==> src/rtl/lenet_pkg.sv <==
// Shared constants for the LeNet layer sequencer: layer indices, bus widths and
// the one-hot scheduler state encoding.
package lenet_pkg;

  localparam int LENET_N_LAYERS = 6;
  localparam int DATA_SIZE      = 8;
  localparam int LENET_ADDR_W   = 15;

  localparam int L_CONV1 = 0;
  localparam int L_POOL1 = 1;
  localparam int L_CONV2 = 2;
  localparam int L_POOL2 = 3;
  localparam int L_FC1   = 4;
  localparam int L_FC2   = 5;

  // Per-layer watchdog width; wide enough for the 2**20 default limit.
  localparam int WD_W = 21;

  typedef enum logic [5:0] {
    S_IDLE = 6'b000001,
    S_SEEK = 6'b000010,
    S_RUN  = 6'b000100,
    S_GAP  = 6'b001000,
    S_DONE = 6'b010000,
    S_ERR  = 6'b100000
  } sched_state_e;

  function automatic int idx_width(input int n);
    return (n > 1) ? $clog2(n) : 1;
  endfunction

endpackage

==> src/rtl/lenet_layer_sched_if.sv <==
// Engine-side bundle of the layer sequencer: en/finish handshakes, per-engine
// BRAM requests and the shared result BRAM port A.
interface lenet_layer_sched_if #(
  parameter int N_LAYERS = 6,
  parameter int DATA_W   = 8,
  parameter int ADDR_W   = 15
);
  logic [N_LAYERS-1:0]             layer_en;
  logic [N_LAYERS-1:0]             layer_finish;
  logic [N_LAYERS-1:0]             lyr_ena;
  logic [N_LAYERS-1:0]             lyr_wea;
  logic [N_LAYERS-1:0][ADDR_W-1:0] lyr_addra;
  logic [N_LAYERS-1:0][DATA_W-1:0] lyr_dina;
  logic                            bram_ena;
  logic                            bram_wea;
  logic [ADDR_W-1:0]               bram_addra;
  logic [DATA_W-1:0]               bram_dina;

  modport master (
    output layer_en, bram_ena, bram_wea, bram_addra, bram_dina,
    input  layer_finish, lyr_ena, lyr_wea, lyr_addra, lyr_dina
  );

  modport slave (
    input  layer_en, bram_ena, bram_wea, bram_addra, bram_dina,
    output layer_finish, lyr_ena, lyr_wea, lyr_addra, lyr_dina
  );
endinterface

==> src/rtl/bram_port_mux.sv <==
// N-way selector from per-engine BRAM requests onto one BRAM port; force_idle
// parks the port with every field at zero.
module bram_port_mux
  import lenet_pkg::*;
#(
  parameter int  N      = 6,
  parameter int  DATA_W = 8,
  parameter int  ADDR_W = 15,
  localparam int SEL_W  = idx_width(N)
) (
  input  logic                     force_idle,
  input  logic [SEL_W-1:0]         sel,
  input  logic [N-1:0]             in_ena,
  input  logic [N-1:0]             in_wea,
  input  logic [N-1:0][ADDR_W-1:0] in_addra,
  input  logic [N-1:0][DATA_W-1:0] in_dina,
  output logic                     out_ena,
  output logic                     out_wea,
  output logic [ADDR_W-1:0]        out_addra,
  output logic [DATA_W-1:0]        out_dina
);

  always_comb begin
    out_ena   = 1'b0;
    out_wea   = 1'b0;
    out_addra = '0;
    out_dina  = '0;
    if (!force_idle && (int'(sel) < N)) begin
      out_ena   = in_ena[sel];
      out_wea   = in_wea[sel];
      out_addra = in_addra[sel];
      out_dina  = in_dina[sel];
    end
  end

endmodule

==> src/rtl/lenet_layer_sched.sv <==
// LeNet layer sequencer: runs each non-skipped layer engine in turn, hands it
// the result BRAM port while it runs, and traps engines that never finish.
module lenet_layer_sched
  import lenet_pkg::*;
#(
  parameter int  N_LAYERS   = LENET_N_LAYERS,
  parameter int  DATA_W     = DATA_SIZE,
  parameter int  ADDR_W     = LENET_ADDR_W,
  parameter int  GAP_CYCLES = 2,
  parameter int  TIMEOUT    = 2**20,
  localparam int IDX_W      = idx_width(N_LAYERS)
) (
  input  logic                clk,
  input  logic                rst,
  input  logic                start,
  input  logic                abort,
  input  logic [N_LAYERS-1:0] skip_mask,
  lenet_layer_sched_if.master bus,
  output logic [IDX_W-1:0]    cur_layer,
  output logic                busy,
  output logic                done,
  output logic                error
);

  // idx needs one extra code so SEEK can see "past the last layer".
  localparam int SEEK_W = $clog2(N_LAYERS + 1);
  localparam int GAP_W  = idx_width(GAP_CYCLES);

  localparam logic [SEEK_W-1:0] IDX_END  = SEEK_W'(N_LAYERS);
  localparam logic [GAP_W-1:0]  GAP_LAST = GAP_W'(GAP_CYCLES - 1);
  localparam logic [WD_W-1:0]   WD_LIM   = WD_W'(TIMEOUT - 1);

  sched_state_e        state_q, state_d;
  logic [SEEK_W-1:0]   idx_q, idx_d;
  logic [GAP_W-1:0]    gap_q, gap_d;
  logic [WD_W-1:0]     wd_q, wd_d;
  logic [N_LAYERS-1:0] en_q, en_d;
  logic [N_LAYERS-1:0] skip_q, skip_d;
  logic [IDX_W-1:0]    cur_q, cur_d;
  logic                err_q, err_d;

  logic [IDX_W-1:0]    idx_lo;
  logic                mux_idle;

  assign idx_lo = idx_q[IDX_W-1:0];

  always_comb begin
    state_d = state_q;
    idx_d   = idx_q;
    gap_d   = gap_q;
    wd_d    = wd_q;
    en_d    = en_q;
    skip_d  = skip_q;
    cur_d   = cur_q;
    err_d   = err_q;
    if (abort) begin
      state_d = S_IDLE;
      en_d    = '0;
      err_d   = 1'b0;
    end else begin
      unique case (state_q)
        S_IDLE: begin
          if (start) begin
            skip_d  = skip_mask;
            idx_d   = '0;
            state_d = S_SEEK;
          end
        end
        S_SEEK: begin
          if (idx_q >= IDX_END) begin
            state_d = S_DONE;
          end else if (skip_q[idx_lo]) begin
            idx_d = idx_q + 1'b1;
          end else begin
            en_d         = '0;
            en_d[idx_lo] = 1'b1;
            wd_d         = '0;
            cur_d        = idx_lo;
            state_d      = S_RUN;
          end
        end
        S_RUN: begin
          // Finish beats a timeout landing on the same cycle.
          if (bus.layer_finish[idx_lo]) begin
            en_d    = '0;
            gap_d   = '0;
            state_d = S_GAP;
          end else if ((TIMEOUT != 0) && (wd_q == WD_LIM)) begin
            en_d    = '0;
            err_d   = 1'b1;
            state_d = S_ERR;
          end else begin
            wd_d = wd_q + WD_W'(wd_q != '1);
          end
        end
        S_GAP: begin
          if (gap_q == GAP_LAST) begin
            idx_d   = idx_q + 1'b1;
            state_d = S_SEEK;
          end else begin
            gap_d = gap_q + 1'b1;
          end
        end
        S_DONE: state_d = S_IDLE;
        S_ERR:  state_d = S_ERR;
        default: begin
          state_d = S_IDLE;
          en_d    = '0;
        end
      endcase
    end
  end

  always_ff @(posedge clk) begin
    if (!rst) begin
      state_q <= S_IDLE;
      idx_q   <= '0;
      gap_q   <= '0;
      wd_q    <= '0;
      en_q    <= '0;
      skip_q  <= '0;
      cur_q   <= '0;
      err_q   <= 1'b0;
    end else begin
      state_q <= state_d;
      idx_q   <= idx_d;
      gap_q   <= gap_d;
      wd_q    <= wd_d;
      en_q    <= en_d;
      skip_q  <= skip_d;
      cur_q   <= cur_d;
      err_q   <= err_d;
    end
  end

  assign bus.layer_en = en_q;
  assign cur_layer    = cur_q;
  assign error        = err_q;
  assign busy         = (state_q == S_RUN) || (state_q == S_GAP);
  assign done         = (state_q == S_DONE);
  assign mux_idle     = (state_q != S_RUN);

  // Pass-through only while RUN so each engine keeps its own BRAM timing.
  bram_port_mux #(
    .N      (N_LAYERS),
    .DATA_W (DATA_W),
    .ADDR_W (ADDR_W)
  ) u_bram_mux (
    .force_idle (mux_idle),
    .sel        (idx_lo),
    .in_ena     (bus.lyr_ena),
    .in_wea     (bus.lyr_wea),
    .in_addra   (bus.lyr_addra),
    .in_dina    (bus.lyr_dina),
    .out_ena    (bus.bram_ena),
    .out_wea    (bus.bram_wea),
    .out_addra  (bus.bram_addra),
    .out_dina   (bus.bram_dina)
  );

endmodule
==> src/flat_wrapper.sv <==
// flat-port wrapper written by rule: the top's interface ports become plain ports
module lenet_layer_sched_flat import lenet_pkg::*;
#(
  parameter int  N_LAYERS   = LENET_N_LAYERS,
  parameter int  DATA_W     = DATA_SIZE,
  parameter int  ADDR_W     = LENET_ADDR_W,
  parameter int  GAP_CYCLES = 2,
  parameter int  TIMEOUT    = 2**20,
  localparam int IDX_W      = idx_width(N_LAYERS)
)
  (clk, rst, start, abort, skip_mask, cur_layer, busy, done, error, bus_layer_en, bus_bram_ena, bus_bram_wea, bus_bram_addra, bus_bram_dina, bus_layer_finish, bus_lyr_ena, bus_lyr_wea, bus_lyr_addra, bus_lyr_dina);
  lenet_layer_sched_if #(.N_LAYERS(N_LAYERS), .DATA_W(DATA_W), .ADDR_W(ADDR_W)) bus_i ();
  input  logic clk;
  input  logic rst;
  input  logic start;
  input  logic abort;
  input  logic [N_LAYERS-1:0] skip_mask;
  output logic [IDX_W-1:0] cur_layer;
  output logic busy;
  output logic done;
  output logic error;
  output wire logic [$bits(bus_i.layer_en)-1:0] bus_layer_en;
  output wire logic [$bits(bus_i.bram_ena)-1:0] bus_bram_ena;
  output wire logic [$bits(bus_i.bram_wea)-1:0] bus_bram_wea;
  output wire logic [$bits(bus_i.bram_addra)-1:0] bus_bram_addra;
  output wire logic [$bits(bus_i.bram_dina)-1:0] bus_bram_dina;
  input wire logic [$bits(bus_i.layer_finish)-1:0] bus_layer_finish;
  input wire logic [$bits(bus_i.lyr_ena)-1:0] bus_lyr_ena;
  input wire logic [$bits(bus_i.lyr_wea)-1:0] bus_lyr_wea;
  input wire logic [$bits(bus_i.lyr_addra)-1:0] bus_lyr_addra;
  input wire logic [$bits(bus_i.lyr_dina)-1:0] bus_lyr_dina;
  assign bus_layer_en = bus_i.layer_en;
  assign bus_bram_ena = bus_i.bram_ena;
  assign bus_bram_wea = bus_i.bram_wea;
  assign bus_bram_addra = bus_i.bram_addra;
  assign bus_bram_dina = bus_i.bram_dina;
  assign bus_i.layer_finish = bus_layer_finish;
  assign bus_i.lyr_ena = bus_lyr_ena;
  assign bus_i.lyr_wea = bus_lyr_wea;
  assign bus_i.lyr_addra = bus_lyr_addra;
  assign bus_i.lyr_dina = bus_lyr_dina;
  lenet_layer_sched #(.N_LAYERS(N_LAYERS), .DATA_W(DATA_W), .ADDR_W(ADDR_W), .GAP_CYCLES(GAP_CYCLES), .TIMEOUT(TIMEOUT)) u_core (.clk(clk), .rst(rst), .start(start), .abort(abort), .skip_mask(skip_mask), .bus(bus_i), .cur_layer(cur_layer), .busy(busy), .done(done), .error(error));
endmodule
==> config.mk <==
export PLATFORM = ihp-sg13g2
export DESIGN_NAME = lenet_layer_sched_flat
export DESIGN_NICKNAME = d
export VERILOG_FILES = /design/src/rtl/lenet_pkg.sv /design/src/rtl/lenet_layer_sched_if.sv /design/src/rtl/bram_port_mux.sv /design/src/rtl/lenet_layer_sched.sv /design/src/flat_wrapper.sv
export SDC_FILE = /design/constraint.sdc
export NUM_CORES = 1
export LEC_CHECK = 0
export BUFFER_PORTS_ARGS = -buffer_cell sg13g2_buf_2
export CAP_MARGIN = 0
export CORE_MARGIN = 20
export CORE_UTILIZATION = 54
export DETAILED_ROUTE_END_ITERATION = 10
export PLACE_DENSITY = 0.89
export REMOVE_ABC_BUFFERS = 1
export SYNTH_ARGS = -nofsm -noshare
export SYNTH_HDL_FRONTEND = slang
export SYNTH_SLANG_ARGS = --single-unit
==> constraint.sdc <==
create_clock -name clk -period 2.95 [get_ports clk]
set_input_delay 0.885 -clock clk [delete_from_list [all_inputs] [get_ports clk]]
set_output_delay 0.885 -clock clk [all_outputs]
set_load 0.02 [all_outputs]
==> results of run 1 <==
kinds of logic after synthesis:
group           Yosys count  share of synthesized area
compound gates          146                      0.208
buf+inv                  73                     0.0831
flops                    47                      0.327
xor+xnor                 12                     0.0247
simple gates            200                      0.262
mux                      37                     0.0952
other cells               1                    0.00103
critical path: stages (launching register included):
cell and delay, ns:
dfrbpq_1 0.24, nor4_2 0.25, and2_1 0.20, nand2_1 0.20, buf_1 0.18, buf_1 0.18, a21oi_1 0.13, buf_2 0.13
stage by stage:
step / instance area, sq um / total power, mW / setup WS, ns
final: 9300 / 1.27 / 0.313
after global routing: 9300 / 1.31 / 0.147
after CTS: 9300 / 1.27 / 0.335
after detailed placement: 9170 / 1.03 / 0.470
after global placement: 9170 / 1.02 / 0.571
after floorplan: 6960 / 0.935 / 0.197
sequential cells by signal, summed over array words and instances (netlist names):
| name | count |
|---|---|
| u_core.error | 1 |
| u_core.bus.layer_en | 6 |
| u_core.state_q | 6 |
| u_core.gap_q | 1 |
| u_core.idx_lo | 3 |
| u_core.wd_q | 21 |
| u_core.skip_q | 6 |
| u_core.cur_layer | 3 |
cells in the final DEF, fill, tap and decap left out, types with 28 or more instances in the layout:
cell      instances
buf_2           203
a22oi_1          65
a21oi_1          54
buf_1            50
dfrbpq_1         47
tiehi            47
mux2_1           37
nor2_1           37
inv_1            31
nand2_1          29
or2_1            28
report_power, final:
part           internal [mW]  switching (mW)  total, mW
logic                 0.0878          0.0645      0.152
clock network          0.113           0.140      0.253
registers              0.864         0.00338      0.868
total                   1.07           0.208       1.27
Yosys cell counts (all sizes together), types with 9 or more instances:
master and instances:
o21ai 22, and2 24, nand3 11, nor3 12
mux2 37, inv 30, a21oi 55, or2 28
nor2 38, nand2b 9, dfrbpq 47, buf 43
nor4 16, xnor2 11, a22oi 65, nand4 11
nand2 29
worst max-delay path by stage:
stage	end	from	cells past startpoint
after floorplan	bus_bram_addra[0]	u_core.idx_lo[0]$_SDFFE_PN0P_	5
after global placement	u_core.wd_q[6]$_SDFFE_PN0P_	bus_layer_finish[3]	9
after detailed placement	u_core.wd_q[5]$_SDFFE_PN0P_	bus_layer_finish[3]	9
after CTS	bus_bram_addra[0]	u_core.state_q[3]$_SDFFE_PP0P_	7
after global routing	bus_bram_addra[9]	u_core.idx_lo[1]$_SDFFE_PN0P_	9
final	bus_bram_addra[0]	u_core.state_q[3]$_SDFFE_PP0P_	7
cell type report:
type	count	share of cell area
Sequential cell	47	0.247
Inverter	30	0.0176
Multi-Input combinational cell	395	0.447
Timing Repair Buffer	253	0.237
Clock buffer	9	0.0140
Clock inverter	1	0.000585
Tie cell	47	0.0367
metal layers:
| metal | GRT usage | part of all wire | vias to the layer above |
|---|---|---|---|
| Metal5 | 0 | 0.0015 | - |
| Metal4 | 0.0239 | 0.13 | 9 |
| Metal3 | 0.171 | 0.37 | 385 |
| Metal2 | 0.353 | 0.50 | 2324 |
| Metal1 | - | - | 2366 |
==> impl_metrics.toml, run 1 <==
[floorplan]
die_h_um = 154
n_tap_cell = 0
start_util = 0.566
io_pins = 203
dieArea_sq_um = 23800
fp.coreArea_sq_um = 12500
row_count = 29
die_width_um = 154

[global_routing]
grt_overflow = 0
grt_first_pass_wirelength_mm = 34.4
grt_pass1_vias = 4759
grt_max_degree = 9
antenna_found_initial = 0
grtUsageTotal = 0.130

[yosys]
syn-cell-area_sq_um = 7050
ys.flop_type = "dfrbpq_1"
ys_types = 35
syn-instance-count = 516
syn_area_per_cell_sq_um = 13.7
synth_top_area_cell = "dfrbpq_1"
yosys_register_bits = 47
synth.area.top_cells = "dfrbpq_1 33%, a22oi_1 10%, mux2_1 9.5%, a21oi_1 6.9%, nor2_1 3.8%"
yosysWarningCount = 1
yosysSeqAreaShare = 0.327
synth_top_area_frac = 0.327

[clock_tree]
cts.sinks = 47
numCtsBuffers = 9
clk_latency_ns = 0.23
clkTransAtPathRegs_ns = 0.04
cts_tree = "built"
cts_max_path_buffers = 2
cts_setup_buffers = 0
htreeDepth = 3
clockRootBuffer = "buf_4"
hold_buffers = 0
cts_resized = 0

[setup_path]
worst-setup-path-type = "reg -> out"
required_ns = 2.07
cp-start-kind = "flip-flop"
worstPathArrival_ns = 1.75
crit_path_max_fanout = 8
end_kind = "primary output"
reg2reg_to = "u_core.wd_q[5]$_SDFFE_PN0P_"
worstReg2RegStart = "u_core.idx_lo[1]$_SDFFE_PN0P_"
rr_worst_depth = 10
ff2ff_setup_slack_ns = 0.66

[sta]
finalCritPeriodShare = 0.894
setup-tns-final_ns = 0
setup_viol = 0
finalCriticalPeriod_ns = 2.64
hold_ws_ns = 0.293
worst_pin_slew_ns = 0.427
report.final.slew_viol_count = 0
fanout_violations = 0
fmax_ghz = 0.379
hold_viol = 0
rsz0062_at_grt = "no"
clock_skew_ns = 0.00820
slew_headroom = 0.830

[drt]
vias = 5084
postRouteAntennaNets = 0
dr_wl_metal4_mm = 3.01
vias_per_cell = 6.50
drt_iter0_drc = 452
wl_metal2_mm = 11.7
wl_per_cell_um = 29.9
wl_metal3_mm = 8.64
wirelength_mm = 23.4
drc = 0
drt-pass1-iter-count = 5

[placement]
hpwlAfterDp_mm = 20.2
portBuffers = 202
place_congestion = 0.586
placedCellCount = 772

[run]
cap_violations = 0

[hold_path]
whs_endpoint = "u_core.wd_q[3]$_SDFFE_PN0P_"
hold_depth = 2
worstHoldStart = "u_core.wd_q[3]$_SDFFE_PN0P_"
min_path_type = "reg -> reg"

[layout]
regArea_sq_um = 2300
drive_gt1_frac = 0.280
area_delta_synth_final_pct = 31.9
post-route-util = 0.746
fill_cells = 605
antenna_cells = 0
multi_input_area_sq_um = 4160
finalNonFillerCells = 782
fin_nets = 949

[power]
leakagePower_nw = 249
powerDensity_nw_per_um2 = 137
ir_worst_vdd_mv = 1.39

[run_status]
status = "finished, final reports clean"
Power figures use the tool's default switching activity.
==> run 2: changes to the inputs <==
--- a/config.mk
+++ b/config.mk
@@ -8,9 +8,9 @@
 export BUFFER_PORTS_ARGS = -buffer_cell sg13g2_buf_2
 export CAP_MARGIN = 0
 export CORE_MARGIN = 20
-export CORE_UTILIZATION = 54
+export CORE_UTILIZATION = 50
 export DETAILED_ROUTE_END_ITERATION = 10
-export PLACE_DENSITY = 0.89
+export PLACE_DENSITY = 0.83
 export REMOVE_ABC_BUFFERS = 1
 export SYNTH_ARGS = -nofsm -noshare
 export SYNTH_HDL_FRONTEND = slang
==> constraint.sdc (replaced) <==
create_clock -name clk -period 2.84 [get_ports clk]
set_input_delay 0.852 -clock clk [delete_from_list [all_inputs] [get_ports clk]]
set_output_delay 0.852 -clock clk [all_outputs]
set_load 0.02 [all_outputs]
==> run 2 against run 1 <==
Global-route usage is 1.3 points lower; flip-flop and latch count is the same; total power increased by 3.8%; clock power rose by 4%; register-to-register slack got worse by 0.15 ns; critical path depth up 1; routed wire length down 3.5%; cell count is 0.51% lower.
==> impl_metrics.toml, run 2 (synthesis results as in run 1) <==
[clock_tree]
cts_max_path_buffers = 2
clk_latency_ns = 0.23
cts_tree = "built"
clkTransAtPathRegs_ns = 0.05
clockRootBuffer = "buf_4"
hold_buffers = 0
htreeDepth = 3
cts_setup_buffers = 0
cts_resized = 0
numCtsBuffers = 9
cts.sinks = 47

[global_routing]
grt_pass1_vias = 4668
grtUsageTotal = 0.117
grt_overflow = 0
grt_first_pass_wirelength_mm = 33.5
grt_max_degree = 9
antenna_found_initial = 0

[run]
cap_violations = 0

[power]
powerDensity_nw_per_um2 = 142
leakagePower_nw = 306
power.total_mw = 1.32
ir_worst_vdd_mv = 3.02

[layout]
regMostFlops = "u_core.wd_q"
largest_register_ffs = 21
drive_gt1_frac = 0.283
final_common_cell = "buf_2"
fin_nets = 945
area_delta_synth_final_pct = 31.5
antenna_cells = 0
layout_common_cells = "204 x buf_2, 65 x a22oi_1, 54 x a21oi_1"

[drt]
drc = 0
wl_per_cell_um = 29.0
vias = 4819
wirelength_mm = 22.6
drt-pass1-iter-count = 4
vias_per_cell = 6.19
drt_iter0_drc = 347
postRouteAntennaNets = 0

[setup_path]
end_kind = "primary output"
crit_top_cell = "buf_1"
critical-path-slowest-cell = "dfrbpq_1"
cp_cell_sequence = "buf_1, buf_1, buf_1, buf_1, buf_1, a22oi_1, a21oi_1, buf_2"
rr_worst_depth = 11
worst-setup-path-type = "reg -> out"
worstPathArrival_ns = 1.74
cpPeakStageDelay_ns = 0.25
cp-start-kind = "flip-flop"
required_ns = 1.99
crit_path_max_fanout = 8

[sta]
fmax_ghz = 0.386
worst_pin_slew_ns = 0.421
report.final.slew_viol_count = 0
hold_ws_ns = 0.291
fanout_violations = 0
setup-tns-final_ns = 0
finalCriticalPeriod_ns = 2.59
setup_viol = 0
finalCritPeriodShare = 0.912
fin_ws_ns = 0.250
slew_headroom = 0.832
rsz0062_at_grt = "no"
clock_skew_ns = 0.00671
hold_viol = 0

[hold_path]
hold_depth = 2
min_path_type = "reg -> reg"

[floorplan]
fp.coreArea_sq_um = 13400
io_pins = 203
n_tap_cell = 0
start_util = 0.525
dieArea_sq_um = 25200
die_h_um = 159
row_count = 30
die_width_um = 159

[placement]
portBuffers = 202
post-place-ws_ns = 0.495
place_congestion = 0.621
hpwlAfterDp_mm = 19.4

[run_status]
status = "finished, final reports clean"
run 2: metrics by stage:
stage          utilization  instances  instance area [sq um]
3_5_place_dp         0.680        768                   9140
4_1_cts              0.690        778                   9280
2_1_floorplan            -        519                   6960
3_3_place_gp         0.680        768                   9140
5_1_grt              0.690        778                   9280
6_report             0.690        778                   9280
run 2: area by class of cell:
class | instances | area (sq um)
clock buffers | 9 | 131
inverters | 30 | 163
multi-input cells | 395 | 4160
flip-flops and latches | 47 | 2300
clock inverters | 1 | 5.44
fillers | 710 | 4170
repair buffers | 249 | 2180
tie cells | 47 | 341
run 2: final timing paths:
path / slack, ns / startpoint / end
worst min register to register: 0.29 / u_core.error$_SDFFE_PP0P_ / u_core.error$_SDFFE_PP0P_
worst min-delay path: 0.29 / u_core.error$_SDFFE_PP0P_ / u_core.error$_SDFFE_PP0P_
worst max-delay path: 0.25 / u_core.idx_lo[0]$_SDFFE_PN0P_ / bus_bram_addra[10]
worst max register to register: 0.51 / u_core.idx_lo[1]$_SDFFE_PN0P_ / u_core.wd_q[19]$_SDFFE_PN0P_
run 2: routing by layer:
| layer | global-route usage | routed length, um |
|---|---|---|
| Metal4 | 0.00589 | 1760 |
| Metal5 | 0 | 0 |
| Metal2 | 0.332 | 12400 |
| Metal3 | 0.154 | 8400 |
run 2: power breakdown:
part	internal (mW)	switching (mW)	total, mW
clock	0.118	0.145	0.263
sequential	0.898	0.00348	0.901
combinational	0.0913	0.0662	0.158
total	1.11	0.215	1.32
run 2: worst max-delay path, delay by kind of cell (launching register included):
kind	cells	cell delay (ns)
buf+inv	6	1.04
flops	1	0.25
compound gates	2	0.20
==> run 3: changes to the inputs <==
--- a/config.mk
+++ b/config.mk
@@ -11,6 +11,7 @@
 export CORE_UTILIZATION = 50
 export DETAILED_ROUTE_END_ITERATION = 10
 export PLACE_DENSITY = 0.83
+export RECOVER_POWER = 25
 export REMOVE_ABC_BUFFERS = 1
 export SYNTH_ARGS = -nofsm -noshare
 export SYNTH_HDL_FRONTEND = slang
==> run 3 against run 2 <==
Clock skew is 0.00082 ns lower; flip-flop and latch count did not move; combinational power about the same; count of clock-buffer cells in the layout stayed put; global-route usage unchanged; critical path depth unchanged; first-iteration DRC count is 1.7% lower; sequential power about the same; clock power about the same; largest power group unchanged; highest routed layer is now Metal5.
==> impl_metrics.toml, run 3 (synthesis results as in run 1) <==
[run_status]
status = "finished, final reports clean"

[clock_tree]
hold_buffers = 0
clockRootBuffer = "buf_4"
cts_setup_buffers = 0
numCtsBuffers = 9
htreeDepth = 3
cts.sinks = 47
clk_latency_ns = 0.23
cts_max_path_buffers = 2
cts_tree = "built"
clkTransAtPathRegs_ns = 0.05
cts_resized = 0

[global_routing]
grt_pass1_vias = 4668
metal4_usage = 0.00589
grt_max_degree = 9
busiest_layer = "Metal2"
grtUsageTotal = 0.117
grt_overflow = 0
grt_first_pass_wirelength_mm = 33.5
antenna_found_initial = 0
grt_use_metal3 = 0.154
grt_use_metal2 = 0.332

[layout]
fin_nets = 945
final_common_cell = "buf_2"
fill_cells = 719
regMostFlops = "u_core.wd_q"
largest_register_ffs = 21
layout_common_cells = "192 x buf_2, 65 x a22oi_1, 57 x buf_1"
fin_area_sq_um = 9250
finalNonFillerCells = 778
antenna_cells = 0
drive_gt1_frac = 0.266
area_delta_synth_final_pct = 31.2

[sta]
hold_viol = 0
setup_viol = 0
fmax_ghz = 0.386
worst_pin_slew_ns = 0.429
hold_ws_ns = 0.290
slew_headroom = 0.829
fanout_violations = 0
clock_skew_ns = 0.00589
report.final.slew_viol_count = 0
rsz0062_at_grt = "no"
finalCritPeriodShare = 0.913
finalCriticalPeriod_ns = 2.59
setup-tns-final_ns = 0
fin_ws_ns = 0.248

[power]
powerDensity_nw_per_um2 = 143
internal-power_mw = 1.11
seq_power_share = 0.682
netSwitchingFraction = 0.162
ir_worst_vdd_mv = 3.03
p_switching_mw = 0.214
pwr-share-clk = 0.199
leakagePower_nw = 305
p_comb_frac = 0.119

[setup_path]
worst-setup-path-type = "reg -> out"
worstPathArrival_ns = 1.74
end_kind = "primary output"
worstReg2RegStart = "u_core.idx_lo[1]$_SDFFE_PN0P_"
crit_top_cell = "buf_1"
ff2ff_setup_slack_ns = 0.53
reg2reg_to = "u_core.wd_q[19]$_SDFFE_PN0P_"
rr_worst_depth = 11
cp-start-kind = "flip-flop"
critical-path-slowest-cell = "dfrbpq_1"
cpPeakStageDelay_ns = 0.26
crit_path_max_fanout = 8
cp_cell_sequence = "buf_1, buf_1, buf_1, buf_1, buf_1, a22oi_1, a21oi_1, buf_2"
required_ns = 1.99

[floorplan]
n_tap_cell = 0
die_width_um = 159
row_count = 30
io_pins = 203
fp.coreArea_sq_um = 13400
die_h_um = 159
start_util = 0.525
dieArea_sq_um = 25200

[drt]
vias_per_cell = 6.22
drc = 0
postRouteAntennaNets = 0
wirelength_mm = 22.5
drt-pass1-iter-count = 4
dr_wl_metal4_mm = 1.70
wl_per_cell_um = 28.9
vias = 4838
drt_iter0_drc = 341
wl_metal2_mm = 12.5
wl_metal3_mm = 8.34

[placement]
portBuffers = 202
dpl_cell_area_sq_um = 9140
place_congestion = 0.621
placedCellCount = 768
hpwlAfterDp_mm = 19.4
post-place-ws_ns = 0.495

[hold_path]
hold_depth = 2
whs_endpoint = "u_core.error$_SDFFE_PP0P_"
worstHoldStart = "u_core.error$_SDFFE_PP0P_"
min_path_type = "reg -> reg"

[run]
cap_violations = 0
## run 3: stage by stage
step,power (mW),utilization
2_1_floorplan,0.971,-
3_3_place_gp,1.06,0.680
3_5_place_dp,1.07,0.680
4_1_cts,1.32,0.690
5_1_grt,1.36,0.688
6_report,1.32,0.688
## run 3: worst max-delay path by stage
stage,to,cells after the start,startpoint,slack [ns]
floorplan,bus_bram_addra[0],5,u_core.idx_lo[0]$_SDFFE_PN0P_,0.12
global placement,u_core.wd_q[11]$_SDFFE_PN0P_,9,bus_layer_finish[3],0.52
detailed placement,u_core.wd_q[19]$_SDFFE_PN0P_,9,bus_layer_finish[3],0.50
CTS,bus_bram_addra[10],8,u_core.idx_lo[0]$_SDFFE_PN0P_,0.27
global route,bus_bram_addra[10],8,u_core.idx_lo[0]$_SDFFE_PN0P_,0.13
finish,bus_bram_addra[10],8,u_core.idx_lo[0]$_SDFFE_PN0P_,0.25
## run 3: worst max-delay path: cells and delay by family (launching register included)
family	cells	cell delay [ns]
flip-flops	1	0.26
AO/OA/AOI/OAI	2	0.20
buffers and inverters	6	1.04
## run 3: final cells by class
cell class / count / area [sq um] / share of cell area
clock buffers: 9 / 131 / 0.0141
clock inverters: 1 / 5.44 / 0.000588
inverters: 30 / 163 / 0.0177
multi-input cells: 395 / 4150 / 0.449
flip-flops and latches: 47 / 2300 / 0.249
tie cells: 47 / 341 / 0.0369
repair buffers: 249 / 2160 / 0.233
## run 3: per-layer routing
metal | share of wire | up-vias
Metal1 | - | 2354
Metal2 | 0.55 | 2230
Metal3 | 0.37 | 249
Metal4 | 0.076 | 5
Metal5 | 0.00071 | -
## run 3: power groups by stage
stage	combinational [mW]	sequential, mW	clock [mW]
2_1_floorplan	0.0588	0.912	0
3_3_place_gp	0.149	0.913	0
3_5_place_dp	0.153	0.913	0
4_1_cts	0.154	0.901	0.268
5_1_grt	0.169	0.900	0.290
6_report	0.157	0.901	0.263
